==> src/rtl/uart_rx_engine.sv <==
// UART receive engine: synchronizes and oversamples rx, deframes start/data/parity/stop,
// and holds the received byte plus sticky error flags for the register block.
module uart_rx_engine #(
  parameter int SYNC_STAGES = 2
) (
  input  logic       clk,
  input  logic       rst,
  input  logic       rx_en,
  input  logic [15:0] cdiv,
  input  logic [1:0] parity_mode,
  input  logic       rx,
  input  logic       rx_ack,
  input  logic       err_clr,
  output logic [7:0] rx_data,
  output logic       rx_full,
  output logic       rx_busy,
  output logic       ferr,
  output logic       perr,
  output logic       ovr
);

  localparam logic [2:0] IDLE   = 3'd0;
  localparam logic [2:0] START  = 3'd1;
  localparam logic [2:0] DATA   = 3'd2;
  localparam logic [2:0] PARITY = 3'd3;
  localparam logic [2:0] STOP   = 3'd4;

  logic [SYNC_STAGES-1:0] sync_q, sync_vld_q;
  logic        rx_s, rx_prev_q, armed_q, armed_d, fall;
  logic [2:0]  state_q, state_d;
  logic [15:0] cnt_q, cnt_d, pmax_q, pmax_d, half_m1;
  logic [2:0]  bitn_q, bitn_d;
  logic [7:0]  shift_q, shift_d, rx_data_q, rx_data_d;
  logic        dlv_q, dlv_d, rx_full_q, rx_full_d;
  logic        ferr_q, ferr_d, perr_q, perr_d, ovr_q, ovr_d;
  logic        ferr_set, perr_set, ovr_set, par_on, par_exp;

  assign rx_s = sync_q[SYNC_STAGES-1];
  // After reset the synchronizer holds 1s that never came from the line, so a start
  // edge is only trusted once a genuine high level has propagated through.
  assign armed_d = armed_q | (&sync_vld_q & rx_s);
  assign fall    = armed_q & rx_prev_q & ~rx_s;

  assign half_m1 = ({1'b0, pmax_q[15:1]} + {15'd0, pmax_q[0]}) - 16'd1;
  assign par_on  = ^parity_mode;
  assign par_exp = parity_mode[1] ? ~^shift_q : ^shift_q;

  always_comb begin
    state_d  = state_q;
    cnt_d    = cnt_q + 16'd1;
    bitn_d   = bitn_q;
    shift_d  = shift_q;
    pmax_d   = pmax_q;
    dlv_d    = 1'b0;
    ferr_set = 1'b0;
    perr_set = 1'b0;
    case (state_q)
      IDLE: begin
        cnt_d  = '0;
        bitn_d = '0;
        if (fall) begin
          state_d = START;
          pmax_d  = (cdiv < 16'd3) ? 16'd3 : cdiv;
        end
      end
      START: if (cnt_q == half_m1) begin
        cnt_d   = '0;
        state_d = rx_s ? IDLE : DATA;
      end
      DATA: if (cnt_q == pmax_q) begin
        cnt_d   = '0;
        shift_d = {rx_s, shift_q[7:1]};
        bitn_d  = bitn_q + 3'd1;
        if (bitn_q == 3'd7) state_d = par_on ? PARITY : STOP;
      end
      PARITY: if (cnt_q == pmax_q) begin
        cnt_d    = '0;
        perr_set = (rx_s != par_exp);
        state_d  = STOP;
      end
      STOP: if (cnt_q == pmax_q) begin
        cnt_d    = '0;
        state_d  = IDLE;
        dlv_d    = rx_s;
        ferr_set = ~rx_s;
      end
      default: state_d = IDLE;
    endcase
    if (!rx_en) begin
      state_d  = IDLE;
      dlv_d    = 1'b0;
      ferr_set = 1'b0;
      perr_set = 1'b0;
    end
  end

  // Delivery happens one cycle after the stop sample so rx_ack in that cycle can race it.
  always_comb begin
    rx_data_d = rx_data_q;
    rx_full_d = rx_full_q;
    ovr_set   = 1'b0;
    if (dlv_q) begin
      if (!rx_full_q || rx_ack) begin
        rx_data_d = shift_q;
        rx_full_d = 1'b1;
      end else begin
        ovr_set = 1'b1;
      end
    end else if (rx_ack) begin
      rx_full_d = 1'b0;
    end
    ferr_d = (ferr_q & ~err_clr) | ferr_set;
    perr_d = (perr_q & ~err_clr) | perr_set;
    ovr_d  = (ovr_q  & ~err_clr) | ovr_set;
  end

  always_ff @(posedge clk) begin
    if (rst) begin
      sync_q     <= '1;
      sync_vld_q <= '0;
      rx_prev_q  <= 1'b1;
      armed_q    <= 1'b0;
      state_q    <= IDLE;
      cnt_q      <= '0;
      pmax_q     <= 16'd3;
      bitn_q     <= '0;
      shift_q    <= '0;
      dlv_q      <= 1'b0;
      rx_data_q  <= '0;
      rx_full_q  <= 1'b0;
      ferr_q     <= 1'b0;
      perr_q     <= 1'b0;
      ovr_q      <= 1'b0;
    end else begin
      sync_q     <= {sync_q[SYNC_STAGES-2:0], rx};
      sync_vld_q <= {sync_vld_q[SYNC_STAGES-2:0], 1'b1};
      rx_prev_q  <= rx_s;
      armed_q    <= armed_d;
      state_q    <= state_d;
      cnt_q      <= cnt_d;
      pmax_q     <= pmax_d;
      bitn_q     <= bitn_d;
      shift_q    <= shift_d;
      dlv_q      <= dlv_d;
      rx_data_q  <= rx_data_d;
      rx_full_q  <= rx_full_d;
      ferr_q     <= ferr_d;
      perr_q     <= perr_d;
      ovr_q      <= ovr_d;
    end
  end

  assign rx_data = rx_data_q;
  assign rx_full = rx_full_q;
  assign rx_busy = (state_q != IDLE);
  assign ferr    = ferr_q;
  assign perr    = perr_q;
  assign ovr     = ovr_q;

endmodule
==> config.mk <==
export PLATFORM = asap7
export DESIGN_NAME = uart_rx_engine
export DESIGN_NICKNAME = d
export VERILOG_FILES = /design/src/rtl/uart_rx_engine.sv
export SDC_FILE = /design/constraint.sdc
export NUM_CORES = 1
export LEC_CHECK = 0
export BUFFER_PORTS_ARGS = -buffer_cell BUFx2_ASAP7_75t_R
export CAP_MARGIN = 5
export CORE_UTILIZATION = 54
export CORNER = BC
export CTS_CLUSTER_SIZE = 14
export DETAILED_ROUTE_END_ITERATION = 6
export PLACE_DENSITY = 0.76
export REMOVE_ABC_BUFFERS = 1
export SETUP_SLACK_MARGIN = 2.0
export SYNTH_ARGS = -nofsm -noshare
export SYNTH_HDL_FRONTEND = slang
export SYNTH_SLANG_ARGS = --single-unit
==> constraint.sdc <==
# times in ps, capacitances in fF
create_clock -name clk -period 401 [get_ports clk]
set_input_delay 60.15 -clock clk [delete_from_list [all_inputs] [get_ports clk]]
set_output_delay 60.15 -clock clk [all_outputs]
set_load 1 [all_outputs]
# Word-level counts from Yosys, hierarchy flattened
# Cells that the tools add are included.
# classes
n_mux	28
n_bitwise	15
addsub	4
eq_ne	15
n_reduce_logical	19
order_cmp	1
# op_table
cell	count
two-way mux 16 bit	3
case mux 16 bit (3 select lines)	1
equality test 16 bit	2
two-way mux 3 bit	8
adder 15 x 1 -> 16 bit	1
adder 16 x 1 -> 16 bit, second input constant	1
< comparator 16 x 2 -> 1 bit, second input constant	1
subtractor 16 x 1 -> 16 bit, second input constant	1
case mux 3 bit (5 select lines)	1
two-way mux 1 bit	13
inequality test 2 bit, second input constant	6
AND reduction 2 bit	6
XNOR reduction 8 bit	1
XOR reduction 8 bit	1
AND 1 bit	6
equality test 3 x 2 -> 1 bit, second input constant	2
equality test 3 bit, second input constant	2
case mux 3 bit (2 select lines)	1
AND reduction 6 bit	1
NOT 1 bit	5
bitwise OR 1 bit	4
nonzero test 2 bit	2
OR reduction 4 bit	1
adder 3 x 1 -> 3 bit, second input constant	1
other kinds (11)	11
# word_totals
inputBits	24
reg_bits	65

# Longest topological paths before layout
# Gate-level depths: netlist of the first run.
# logic_depth
ltp_word	7
ltp_mapped	11
ltp_nobuf	9

# Worst setup path before layout of the first run
# Ideal clock, no wire load.
# synth_path
path_kind	register -> register
startpoint	reg cnt_q[3]
endpoint	reg cnt_q[15]
required_time_ps	386.1
setup_slack_ps	101.7
stages_incl_launch_ff	10
arrival_time_ps	284.4
cell_sequence	DFFHQNx1 -> OR5x1 -> OR3x2 -> OR3x2 -> OR3x1 -> OR2x2 -> OR3x1 -> OR2x2 -> XOR2x2 -> AND2x4
# synth_between
elab_chain_len	3
# synth_rtl
item	line_no	source
start, declared	31	logic [15:0] cnt_q, cnt_d, pmax_q, pmax_d, half_m1;
start signal, assigned	140	cnt_q <= cnt_d;
adder 16 x 1 -> 16 bit (tied with other cells)	50	cnt_d = cnt_q + 16'd1;
two-way mux 16 bit, on equally long branches	--	
case mux 16 bit (3 select lines) (*)	57	case (state_q)
# Mark *: on every way between the ends. The rest lies on a longest branch, timed or not.
# A chain may end at the register's enable or synchronous reset.

# Final worst setup path of the first run
# layout_path
startpoint	reg cnt_q[0]
endpoint	reg cnt_q[15]
# Same word-level chain as after synthesis.

==> qor.json, run 1 <==
{
  "cts_num_sinks": 65,
  "report.power.total_uw": 464,
  "yosys_register_bits": 65,
  "post_synth_instance_area_um2": 51.7,
  "drt-vias-per-instance": 6.91,
  "clkTransAtPathRegs_ps": 28,
  "final_hpwl_dp_um": 632,
  "cp_max_fo": 9,
  "grt-ovfl-total": 0,
  "cts.repair.resized": 0,
  "first_global_vias": 3108,
  "synth_top_area_share_pct": 36.7,
  "cp_data_arrival_time_ps": 359,
  "wl_per_cell_um": 1.75,
  "die_x_um": 11.8,
  "synth.distinct_cells": 29,
  "drc": 0,
  "worst_setup_path_start_kind": "register",
  "worst_hold_path_type": "in -> reg",
  "power-per-cell-area_nw_per_um2": 8230,
  "final_area_um2": 56.4,
  "die_y_um": 11.8,
  "syn2layout_area_growth_pct": 8.97,
  "cts_buffers": 9,
  "place_congestion": 0.536,
  "grt_max_degree": 39,
  "synth_top_flop_cell": "DFFHQNx1_ASAP7_75t_R",
  "numPortBuffers": 36,
  "critical_path.n_buffers_inverters": 0,
  "timing.slew.headroom_pct": 49.8,
  "layout_setup_ws_ps": 80.9,
  "fin_nets": 431,
  "maxSlewViolCount": 0,
  "endpoint_kind": "register",
  "cts_root_buffer": "BUFx2_ASAP7_75t_R",
  "preCtsSetupSlack_ps": 81.1,
  "setup_bufs_post_cts": 0,
  "floorplan.initialDensity_pct": 56.3,
  "drt_iter0_drc": 89,
  "cp_cell_sequence": "OR5x1 > OR3x2 > OR3x2 > OR3x1 > OR2x2 > OR3x1 > OR2x2 > XOR2x2 > AND2x4",
  "route.antenna.remaining_nets": 0,
  "setup_viol_count_final": 0,
  "worst_clock_skew_on_the_final_layout_ps": 3.91,
  "post_route_cells_drive_above_1_share_pct": 43.0,
  "worst_pin_slew_ps": 161,
  "max-vdd-ir-drop_uv": 2660,
  "ys_async_sr_fraction_pct": 0,
  "synthesis.instances": 383,
  "final_min_period_over_clock_period_pct": 79.8,
  "routed-via-count": 3330,
  "clock.fmax_ghz": 3.12,
  "boundaryPins": 37,
  "dominant_cell_by_count_in_the_synthesized_netlist": "DFFHQNx1_ASAP7_75t_R",
  "antennaDiodeCount": 0,
  "timing.max_cap.violations": 0,
  "post_dp_cell_area_um2": 54.5,
  "area.sequential_um2": 19.0,
  "hold_viol": 0,
  "grt_use_total_pct": 7.70,
  "totalNegativeSetupSlack_ps": 0,
  "die_area_um2": 139,
  "rsz_0062_raised_after_global_routing": "no",
  "yosysTopAreaCell": "DFFHQNx1_ASAP7_75t_R",
  "timing.critical_path.max_delay_family": "simple AND/OR/NAND/NOR gates",
  "fp.coreArea_um2": 91.9,
  "post_layout_min_period_ps": 320,
  "cts-hold-fix-buffers": 0,
  "leakage_nw": 38.5,
  "slowest_stage": "DFFHQNx1_ASAP7_75t_R",
  "rows": 35,
  "yosys-top-cells-count": "DFFHQNx1_ASAP7_75t_R, XNOR2x2_ASAP7_75t_R, NAND2x1_ASAP7_75t_R, OA211x2_ASAP7_75t_R, INVx1_ASAP7_75t_R",
  "h-tree-depth": 3,
  "final.fill_count": 464,
  "finish.cell_count_without_fillers": 482,
  "totalWireLength_um": 845,
  "post-place-cells": 466,
  "timing.critical_path.slowest_cell_delay_ps": 62,
  "clk-insertion-delay-late_ps": 47,
  "crit_required_ps": 440,
  "multiInputGateArea_um2": 29.6,
  "status": "complete, no violations",
  "synthesis.area_per_instance_um2": 0.135,
  "critPathKind": "reg -> reg",
  "cts_tree": "done",
  "synth-seq-area-share_pct": 36.7,
  "yosysWarnings": 1,
  "clock_path_buffers": 2,
  "wire_length_of_the_first_global_routing_pass_um": 1380,
  "drt_pre_antenna_iters": 2,
  "yosys-top-cells-area": "DFFHQNx1_ASAP7_75t_R, XNOR2x2_ASAP7_75t_R, OA211x2_ASAP7_75t_R"
}
==> path summary, 6_finish.rpt <==
check        startpoint         to  slack, ps  depth (start not counted)
max            cnt_q[0]  cnt_q[15]         81                          9
max reg2reg    cnt_q[0]  cnt_q[15]         81                          9
min                  rx  sync_q[0]         23                          2
min reg2reg   sync_q[0]  sync_q[1]         31                          1
==> logic make-up after synthesis <==
logic type / after synthesis / synth area share [%]
buffers and inverters: 54 / 6.17
and+or+nand+nor: 143 / 25.6
DFF: 65 / 36.7
AOI/OAI and AO/OA: 66 / 14.5
xor gates and xnor gates: 55 / 17.1
==> placed cells by master, fill, tap and decap left out, drive strengths merged <==
| cell | Yosys | layout |
|---|---|---|
| DFFHQN | 65 | 65 |
| BUF | 23 | 48 |
| XNOR2 | 40 | 40 |
| NAND2 | 38 | 38 |
| INV | 31 | 35 |
| OA211 | 33 | 33 |
| AND3 | 24 | 24 |
| AND2 | 17 | 17 |
| OR3 | 17 | 17 |
| XOR2 | 15 | 15 |
| NOR2 | 13 | 13 |
| AND4 | 12 | 12 |
| OR2 | 9 | 9 |
| AO21 | 8 | 8 |
| OA21 | 8 | 8 |
| OAI21 | 7 | 7 |
| AOI21 | 5 | 5 |
| AND5 | 5 | 5 |
| OR5 | 3 | 3 |
| AOI211 | 2 | 2 |
| NOR3 | 2 | 2 |
| AO32 | 2 | 2 |
| OR4 | 2 | 2 |
| OA22 | 1 | 1 |
| NAND3 | 1 | 1 |
==> where the power goes <==
part	switching, mW	internal, mW	leakage, nW
clock network	0.0994	0.0931	1.44
registers	0.00246	0.245	10.5
logic	0.0109	0.0136	26.5
total	0.113	0.351	38.5
==> worst register-to-register path, stage delays in order, from the launching register on <==
cell and delay [ps]:
DFFHQNx1_ASAP7_75t_R 62, OR5x1_ASAP7_75t_R 48, OR3x2_ASAP7_75t_R 33, OR3x2_ASAP7_75t_R 31, OR3x1_ASAP7_75t_R 28, OR2x2_ASAP7_75t_R 24, OR3x1_ASAP7_75t_R 28, OR2x2_ASAP7_75t_R 21
XOR2x2_ASAP7_75t_R 25, AND2x4_ASAP7_75t_R 13
==> registers in the layout, summed over array words and instances, names as in the netlist, 2 cells and up <==
name,cells
cnt_q,16
pmax_q,16
rx_data,8
shift_q,8
bitn_q,3
state_q,3
sync_q,2
sync_vld_q,2
==> area by class of cell <==
type                    count  area share, %
clock buffers              12           2.56
clock inverters             4          0.647
inverters                  31           2.41
multi-input cells         264           52.5
flip-flops and latches     65           33.6
well taps                  70           3.62
repair buffers             36           4.66
==> per-layer routing <==
| layer | routed length [um] | vias to the layer above | track usage (%) |
|---|---|---|---|
| M7 | 0 | - | 0 |
| M2 | 355 | 1820 | 17.5 |
| M3 | 406 | 134 | 15.2 |
| M4 | 59 | 28 | 2.67 |
| M1 | - | 1348 | - |
| M6 | 0 | 0 | 0 |
| M5 | 24 | 0 | 2.29 |
==> stage by stage <==
stage	hold slack (ps)	utilization [%]
detailed placement	30.9	59.4
global route	20.4	61.3
global placement	30.6	59.4
finish	23.4	61.3
floorplan	30.4	-
CTS	22.9	61.3
Note: power is estimated with default switching activity, not from simulation.
==> inputs of run 2 (changes only) <==
--- a/config.mk
+++ b/config.mk
@@ -5,6 +5,7 @@
 export SDC_FILE = /design/constraint.sdc
 export NUM_CORES = 1
 export LEC_CHECK = 0
+export ABC_AREA = 1
 export BUFFER_PORTS_ARGS = -buffer_cell BUFx2_ASAP7_75t_R
 export CAP_MARGIN = 5
 export CORE_UTILIZATION = 54
==> constraint.sdc (replaced) <==
# times in ps, capacitances in fF
create_clock -name clk -period 300 [get_ports clk]
set_input_delay 45 -clock clk [delete_from_list [all_inputs] [get_ports clk]]
set_output_delay 45 -clock clk [all_outputs]
set_load 1 [all_outputs]
==> run 2 against run 1 <==
Clock power is 57% higher. Synthesized area is 10% higher. Global-route usage is 0.30 points higher. Final area is 13% higher. Hold slack worse by 13 ps. Sequential power is 33% higher. Cell count is 18% higher. Clock skew is 0.27 ps higher. Combinational power is 56% higher. Maximum frequency is 12% higher.
==> qor.json, run 2 <==
{
  "post-place-cells": 551,
  "synthesis.area_per_instance_um2": 0.128,
  "yosys-top-cells-count": "DFFHQNx1_ASAP7_75t_R, INVx1_ASAP7_75t_R, NAND2x1_ASAP7_75t_R, NOR2x1_ASAP7_75t_R, XOR2x2_ASAP7_75t_R",
  "final_area_um2": 63.9,
  "yosysWarnings": 1,
  "largestRegisters": "cnt_q: 16 flops, pmax_q: 16 flops",
  "clk-insertion-delay-late_ps": 46,
  "top_library_cells_by_usage_in_the_layout_fill_and_taps_aside": "INVx1_ASAP7_75t_R, DFFHQNx1_ASAP7_75t_R, NAND2x1_ASAP7_75t_R",
  "cp_max_fo": 10,
  "leakage_nw": 43.5,
  "wl_per_cell_um": 1.60,
  "yosys_register_bits": 65,
  "grt-ovfl-total": 0,
  "drt-vias-per-instance": 6.31,
  "post_route_cells_drive_above_1_share_pct": 35.3,
  "grt_max_degree": 29,
  "synth-seq-area-share_pct": 33.2,
  "final_min_period_over_clock_period_pct": 95.2,
  "cts_buffers": 9,
  "layout_setup_ws_ps": 14.3,
  "first_global_vias": 3644,
  "status": "complete, no violations",
  "die_area_um2": 151,
  "cts_root_buffer": "BUFx2_ASAP7_75t_R",
  "crit_required_ps": 337,
  "post_layout_min_period_ps": 286,
  "yosysTopAreaCell": "DFFHQNx1_ASAP7_75t_R",
  "drt_pre_antenna_iters": 3,
  "rsz_0062_raised_after_global_routing": "no",
  "report.power.total_uw": 669,
  "drc": 0,
  "timing.max_cap.violations": 0,
  "area.sequential_um2": 19.0,
  "setup_viol_count_final": 0,
  "power-per-cell-area_nw_per_um2": 10500,
  "final.fill_count": 563,
  "die_x_um": 12.3,
  "worst-r2r-setup-slack_ps": 14,
  "post_synth_instance_area_um2": 57.1,
  "drt_iter0_drc": 51,
  "setup_bufs_post_cts": 0,
  "endpoint_kind": "register",
  "maxSlewViolCount": 0,
  "routed-via-count": 3580,
  "cp_data_arrival_time_ps": 323,
  "post_dp_cell_area_um2": 61.6,
  "worst_setup_path_start_kind": "register",
  "fin_nets": 512,
  "synth_top_area_share_pct": 33.2,
  "cts-hold-fix-buffers": 0,
  "finish.utilization_pct": 62.6,
  "clkTransAtPathRegs_ps": 25,
  "numPortBuffers": 36,
  "floorplan.initialDensity_pct": 56.0,
  "cts_tree": "done",
  "final_hpwl_dp_um": 729,
  "grt_use_total_pct": 8.00,
  "max-vdd-ir-drop_uv": 3830,
  "cts_num_sinks": 65,
  "syn2layout_area_growth_pct": 11.9,
  "worst_clock_skew_on_the_final_layout_ps": 4.17,
  "yosys-top-cells-area": "DFFHQNx1_ASAP7_75t_R, XOR2x2_ASAP7_75t_R, NAND2x1_ASAP7_75t_R",
  "totalNegativeSetupSlack_ps": 0,
  "totalWireLength_um": 907,
  "timing.hold.ws_ps": 10.2,
  "synth_top_flop_cell": "DFFHQNx1_ASAP7_75t_R",
  "worst_hold_path_type": "in -> reg",
  "hold_viol": 0,
  "wire_length_of_the_first_global_routing_pass_um": 1560,
  "multiInputGateArea_um2": 34.0,
  "place_congestion": 0.561,
  "fp.coreArea_um2": 102,
  "critPathKind": "reg -> reg",
  "rows": 37,
  "boundaryPins": 37,
  "timing.slew.headroom_pct": 67.2,
  "preCtsSetupSlack_ps": 15.5,
  "worst_pin_slew_ps": 105,
  "clock_path_buffers": 2,
  "ys_async_sr_fraction_pct": 0,
  "synthesis.instances": 445,
  "route.antenna.remaining_nets": 0,
  "antennaDiodeCount": 0,
  "h-tree-depth": 3,
  "synth.distinct_cells": 30,
  "clock.fmax_ghz": 3.50,
  "die_y_um": 12.3,
  "finish.cell_count_without_fillers": 567
}
[run 2: changes by cell type after synthesis, sizes merged, moves of 13 or more]
cell,before,now
OR3,17,2
NAND2,38,61
XOR2,15,38
NOR2,13,52
AND3,24,8
AND2,17,4
INV,31,66
XNOR2,40,18
[run 2: worst paths after layout]
path | endpoint | start | cells past startpoint
worst max-delay path | cnt_q[6] | pmax_q[0] | 12
worst min-delay path | armed_q | rst | 2
worst min register to register | sync_q[1] | sync_q[0] | 1
worst max register to register | cnt_q[6] | pmax_q[0] | 12
[run 2: logic make-up after synthesis]
kind of cell / count (synthesis) / synth area share (%)
AOI/OAI and AO/OA: 87 / 17.0
xor gates and xnor gates: 56 / 15.8
buffers and inverters: 82 / 7.33
DFF: 65 / 33.2
and+or+nand+nor: 155 / 26.7
[run 2: cell type report]
| type | instances | area share, % |
|---|---|---|
| multi-input combinational | 298 | 53.2 |
| sequential | 65 | 29.7 |
| timing repair buffer | 48 | 5.75 |
| inverter | 66 | 4.54 |
| tap | 74 | 3.38 |
| clock buffer | 15 | 3.31 |
| clock inverter | 1 | 0.114 |
[run 2: metal layers]
metal  up-vias  routed length [um]  global-route usage [%]
M7           -                   0                       0
M6           0                   0                       0
M5           0                  40                    2.94
M4          38                  43                    2.61
M3         109                 460                    16.9
M2        1924                 363                    16.5
M1        1509                   -                       -
[run 2: worst max-delay path, cell delays in order (launching register included)]
cell	delay, ps
DFFHQNx1_ASAP7_75t_R	54
NAND2x2_ASAP7_75t_R	26
NOR2x2_ASAP7_75t_R	26
NAND2x2_ASAP7_75t_R	25
NOR2x2_ASAP7_75t_R	13
XOR2x2_ASAP7_75t_R	26
NOR2x1_ASAP7_75t_R	9
NAND2x1_ASAP7_75t_R	15
NOR3x1_ASAP7_75t_R	16
OAI21x1_ASAP7_75t_R	14
OAI21x1_ASAP7_75t_R	11
BUFx3_ASAP7_75t_R	27
NOR2x1_ASAP7_75t_R	10
[run 2: where the power goes]
| group | switching [mW] | internal [mW] | total, mW |
|---|---|---|---|
| Combinational | 0.0200 | 0.0183 | 0.0383 |
| Clock | 0.125 | 0.176 | 0.302 |
| Sequential | 0.00277 | 0.327 | 0.329 |
| Total | 0.148 | 0.521 | 0.669 |
[run 2: what timing repair did]
| item | 4_1_cts | 5_1_grt |
|---|---|---|
| endpoints found under the setup margin | 0 | 1 |
| gates resized for setup | 0 | 1 |
| endpoints found under the hold margin | 0 | 0 |
==> inputs of run 3 (changes only) <==
--- a/config.mk
+++ b/config.mk
@@ -8,11 +8,11 @@
 export ABC_AREA = 1
 export BUFFER_PORTS_ARGS = -buffer_cell BUFx2_ASAP7_75t_R
 export CAP_MARGIN = 5
-export CORE_UTILIZATION = 54
+export CORE_UTILIZATION = 60
 export CORNER = BC
 export CTS_CLUSTER_SIZE = 14
 export DETAILED_ROUTE_END_ITERATION = 6
-export PLACE_DENSITY = 0.76
+export PLACE_DENSITY = 0.83
 export REMOVE_ABC_BUFFERS = 1
 export SETUP_SLACK_MARGIN = 2.0
 export SYNTH_ARGS = -nofsm -noshare
==> constraint.sdc (replaced) <==
# times in ps, capacitances in fF
create_clock -name clk -period 300 [get_ports clk]
set_input_delay 45 -clock clk [delete_from_list [all_inputs] [get_ports clk]]
set_output_delay 45 -clock clk [all_outputs]
set_load 2 [all_outputs]
==> run 3 against run 2 <==
Setup slack about the same. Non-clock buffer count shrank 1. Utilization increased by 6.1 points. Sequential cell count stayed put. Wire length increased by 0.11%. Maximum frequency about the same. Clock skew is 0.42 ps higher. Sequential share of layout area is 0.35 points higher. Hold slack improved by 0.48 ps. Combinational power barely moved. Sequential power about the same.
==> qor.json, run 3 (synthesis results as in run 2) <==
{
  "status": "complete, no violations",
  "timing.slew.headroom_pct": 67.4,
  "grt_max_degree": 31,
  "clock.fmax_ghz": 3.50,
  "place_congestion": 0.585,
  "drc": 0,
  "worst_r2r_path_depth": 12,
  "layout_commonest_cell": "INVx1_ASAP7_75t_R",
  "first_global_vias": 3536,
  "setup_viol_count_final": 0,
  "hold_viol": 0,
  "finish.utilization_pct": 68.8,
  "h-tree-depth": 3,
  "syn2layout_area_growth_pct": 10.7,
  "top_library_cells_by_usage_in_the_layout_fill_and_taps_aside": "INVx1_ASAP7_75t_R, DFFHQNx1_ASAP7_75t_R, NAND2x1_ASAP7_75t_R",
  "area.sequential_um2": 19.0,
  "wl_per_cell_um": 1.62,
  "worst-r2r-setup-slack_ps": 14,
  "worst_pin_slew_ps": 104,
  "die_y_um": 11.8,
  "worstHoldStart": "rx",
  "max-vdd-ir-drop_uv": 3700,
  "power-per-cell-area_nw_per_um2": 9770,
  "die_area_um2": 138,
  "leakage_nw": 42.9,
  "worst_clock_skew_on_the_final_layout_ps": 4.59,
  "timing.max_cap.violations": 0,
  "final.fill_count": 488,
  "routed-via-count": 3579,
  "regToRegStartpoint": "pmax_q[0]",
  "timing.hold.ws_ps": 10.6,
  "floorplan.initialDensity_pct": 62.1,
  "clkTransAtPathRegs_ps": 27,
  "multiInputGateArea_um2": 33.9,
  "drt_iter0_drc": 62,
  "drt-m2-wl_um": 350,
  "rsz_0062_raised_after_global_routing": "no",
  "worst_setup_path_start_kind": "register",
  "fin_nets": 511,
  "whs_path_depth": 2,
  "fp.coreArea_um2": 91.9,
  "crit_path_start": "pmax_q[0]",
  "critPathKind": "reg -> reg",
  "finish.cell_count_without_fillers": 562,
  "die_x_um": 11.8,
  "post_route_cells_drive_above_1_share_pct": 35.2,
  "grt-ovfl-total": 0,
  "drt_pre_antenna_iters": 4,
  "route.antenna.remaining_nets": 0,
  "dr_wl_m3_um": 468,
  "rows": 35,
  "min_delay_worst_endpoint": "sync_q[0]",
  "clk-insertion-delay-late_ps": 46,
  "timing.rr.end": "cnt_q[1]",
  "post_layout_min_period_ps": 286,
  "drt-vias-per-instance": 6.37,
  "numPortBuffers": 36,
  "totalNegativeSetupSlack_ps": 0,
  "wl_m4_um": 47,
  "cts_num_sinks": 65,
  "clock_path_buffers": 2,
  "grt_use_total_pct": 8.52,
  "cp_data_arrival_time_ps": 321,
  "cts_buffers": 9,
  "wire_length_of_the_first_global_routing_pass_um": 1530,
  "boundaryPins": 37,
  "antennaDiodeCount": 0,
  "totalWireLength_um": 908,
  "final_hpwl_dp_um": 727,
  "crit_required_ps": 336,
  "post-place-cells": 546,
  "endpoint_kind": "register",
  "cts_tree": "done",
  "final_min_period_over_clock_period_pct": 95.2,
  "cp_max_fo": 10,
  "cts_root_buffer": "BUFx2_ASAP7_75t_R",
  "largestRegisters": "cnt_q: 16 flops, pmax_q: 16 flops",
  "worst_hold_path_type": "in -> reg",
  "maxSlewViolCount": 0,
  "setup_bufs_post_cts": 0
}
-- run 3: worst max path at each step --
stage | endpoint | slack (ps) | depth (start not counted)
after global routing | cnt_q[3] | 2 | 12
after CTS | cnt_q[0] | 16 | 12
final | cnt_q[1] | 14 | 12
after global placement | cnt_q[1] | 23 | 12
after detailed placement | cnt_q[0] | 18 | 12
after floorplan | cnt_q[15] | 6 | 11
-- run 3: what timing repair did --
item | 4_1_cts | 5_1_grt
setup endpoints to repair | 0 | 2
hold buffers | 0 | 0
gates resized for setup | 0 | 1
endpoints found under the hold margin | 0 | 0
-- run 3: through the flow --
step           power, mW  setup slack, ps  area [um2]
2_1_floorplan      0.368             6.06        55.8
3_3_place_gp       0.381             23.0        61.4
3_5_place_dp       0.381             17.9        61.4
4_1_cts            0.619             15.6        63.2
5_1_grt            0.633             2.39        63.2
6_report           0.617             14.4        63.2
-- run 3: worst max-delay path: stages (launching register included) --
cell and delay [ps]:
DFFHQNx1_ASAP7_75t_R 54, NAND2x2_ASAP7_75t_R 26, NOR2x2_ASAP7_75t_R 27, NAND2x2_ASAP7_75t_R 24, NOR2x2_ASAP7_75t_R 13, XOR2x2_ASAP7_75t_R 26, NOR2x1_ASAP7_75t_R 9, NAND2x1_ASAP7_75t_R 14
NOR3x1_ASAP7_75t_R 16, OAI21x1_ASAP7_75t_R 14, OAI21x1_ASAP7_75t_R 10, BUFx3_ASAP7_75t_R 26, NOR2x1_ASAP7_75t_R 10
-- run 3: routing by layer --
| layer | track usage, % | share of wire [%] | vias up |
|---|---|---|---|
| M5 | 3.03 | 4.6 | 0 |
| M6 | 0 | 0 | 0 |
| M2 | 18.0 | 39 | 1924 |
| M7 | 0 | 0 | - |
| M1 | - | - | 1507 |
| M4 | 2.13 | 5.2 | 35 |
| M3 | 18.2 | 52 | 113 |
-- run 3: area by class of cell --
class / count / area share (%)
Clock buffer: 12 / 2.15
Clock inverter: 4 / 0.600
Inverter: 66 / 4.59
Multi-Input combinational cell: 298 / 53.7
Sequential cell: 65 / 30.0
Tap cell: 70 / 3.23
Timing Repair Buffer: 47 / 5.68
-- run 3: where the power goes --
part / total [mW] / internal (mW) / switching (mW)
clock network: 0.249 / 0.118 / 0.131
logic: 0.0382 / 0.0182 / 0.0200
registers: 0.330 / 0.327 / 0.00283
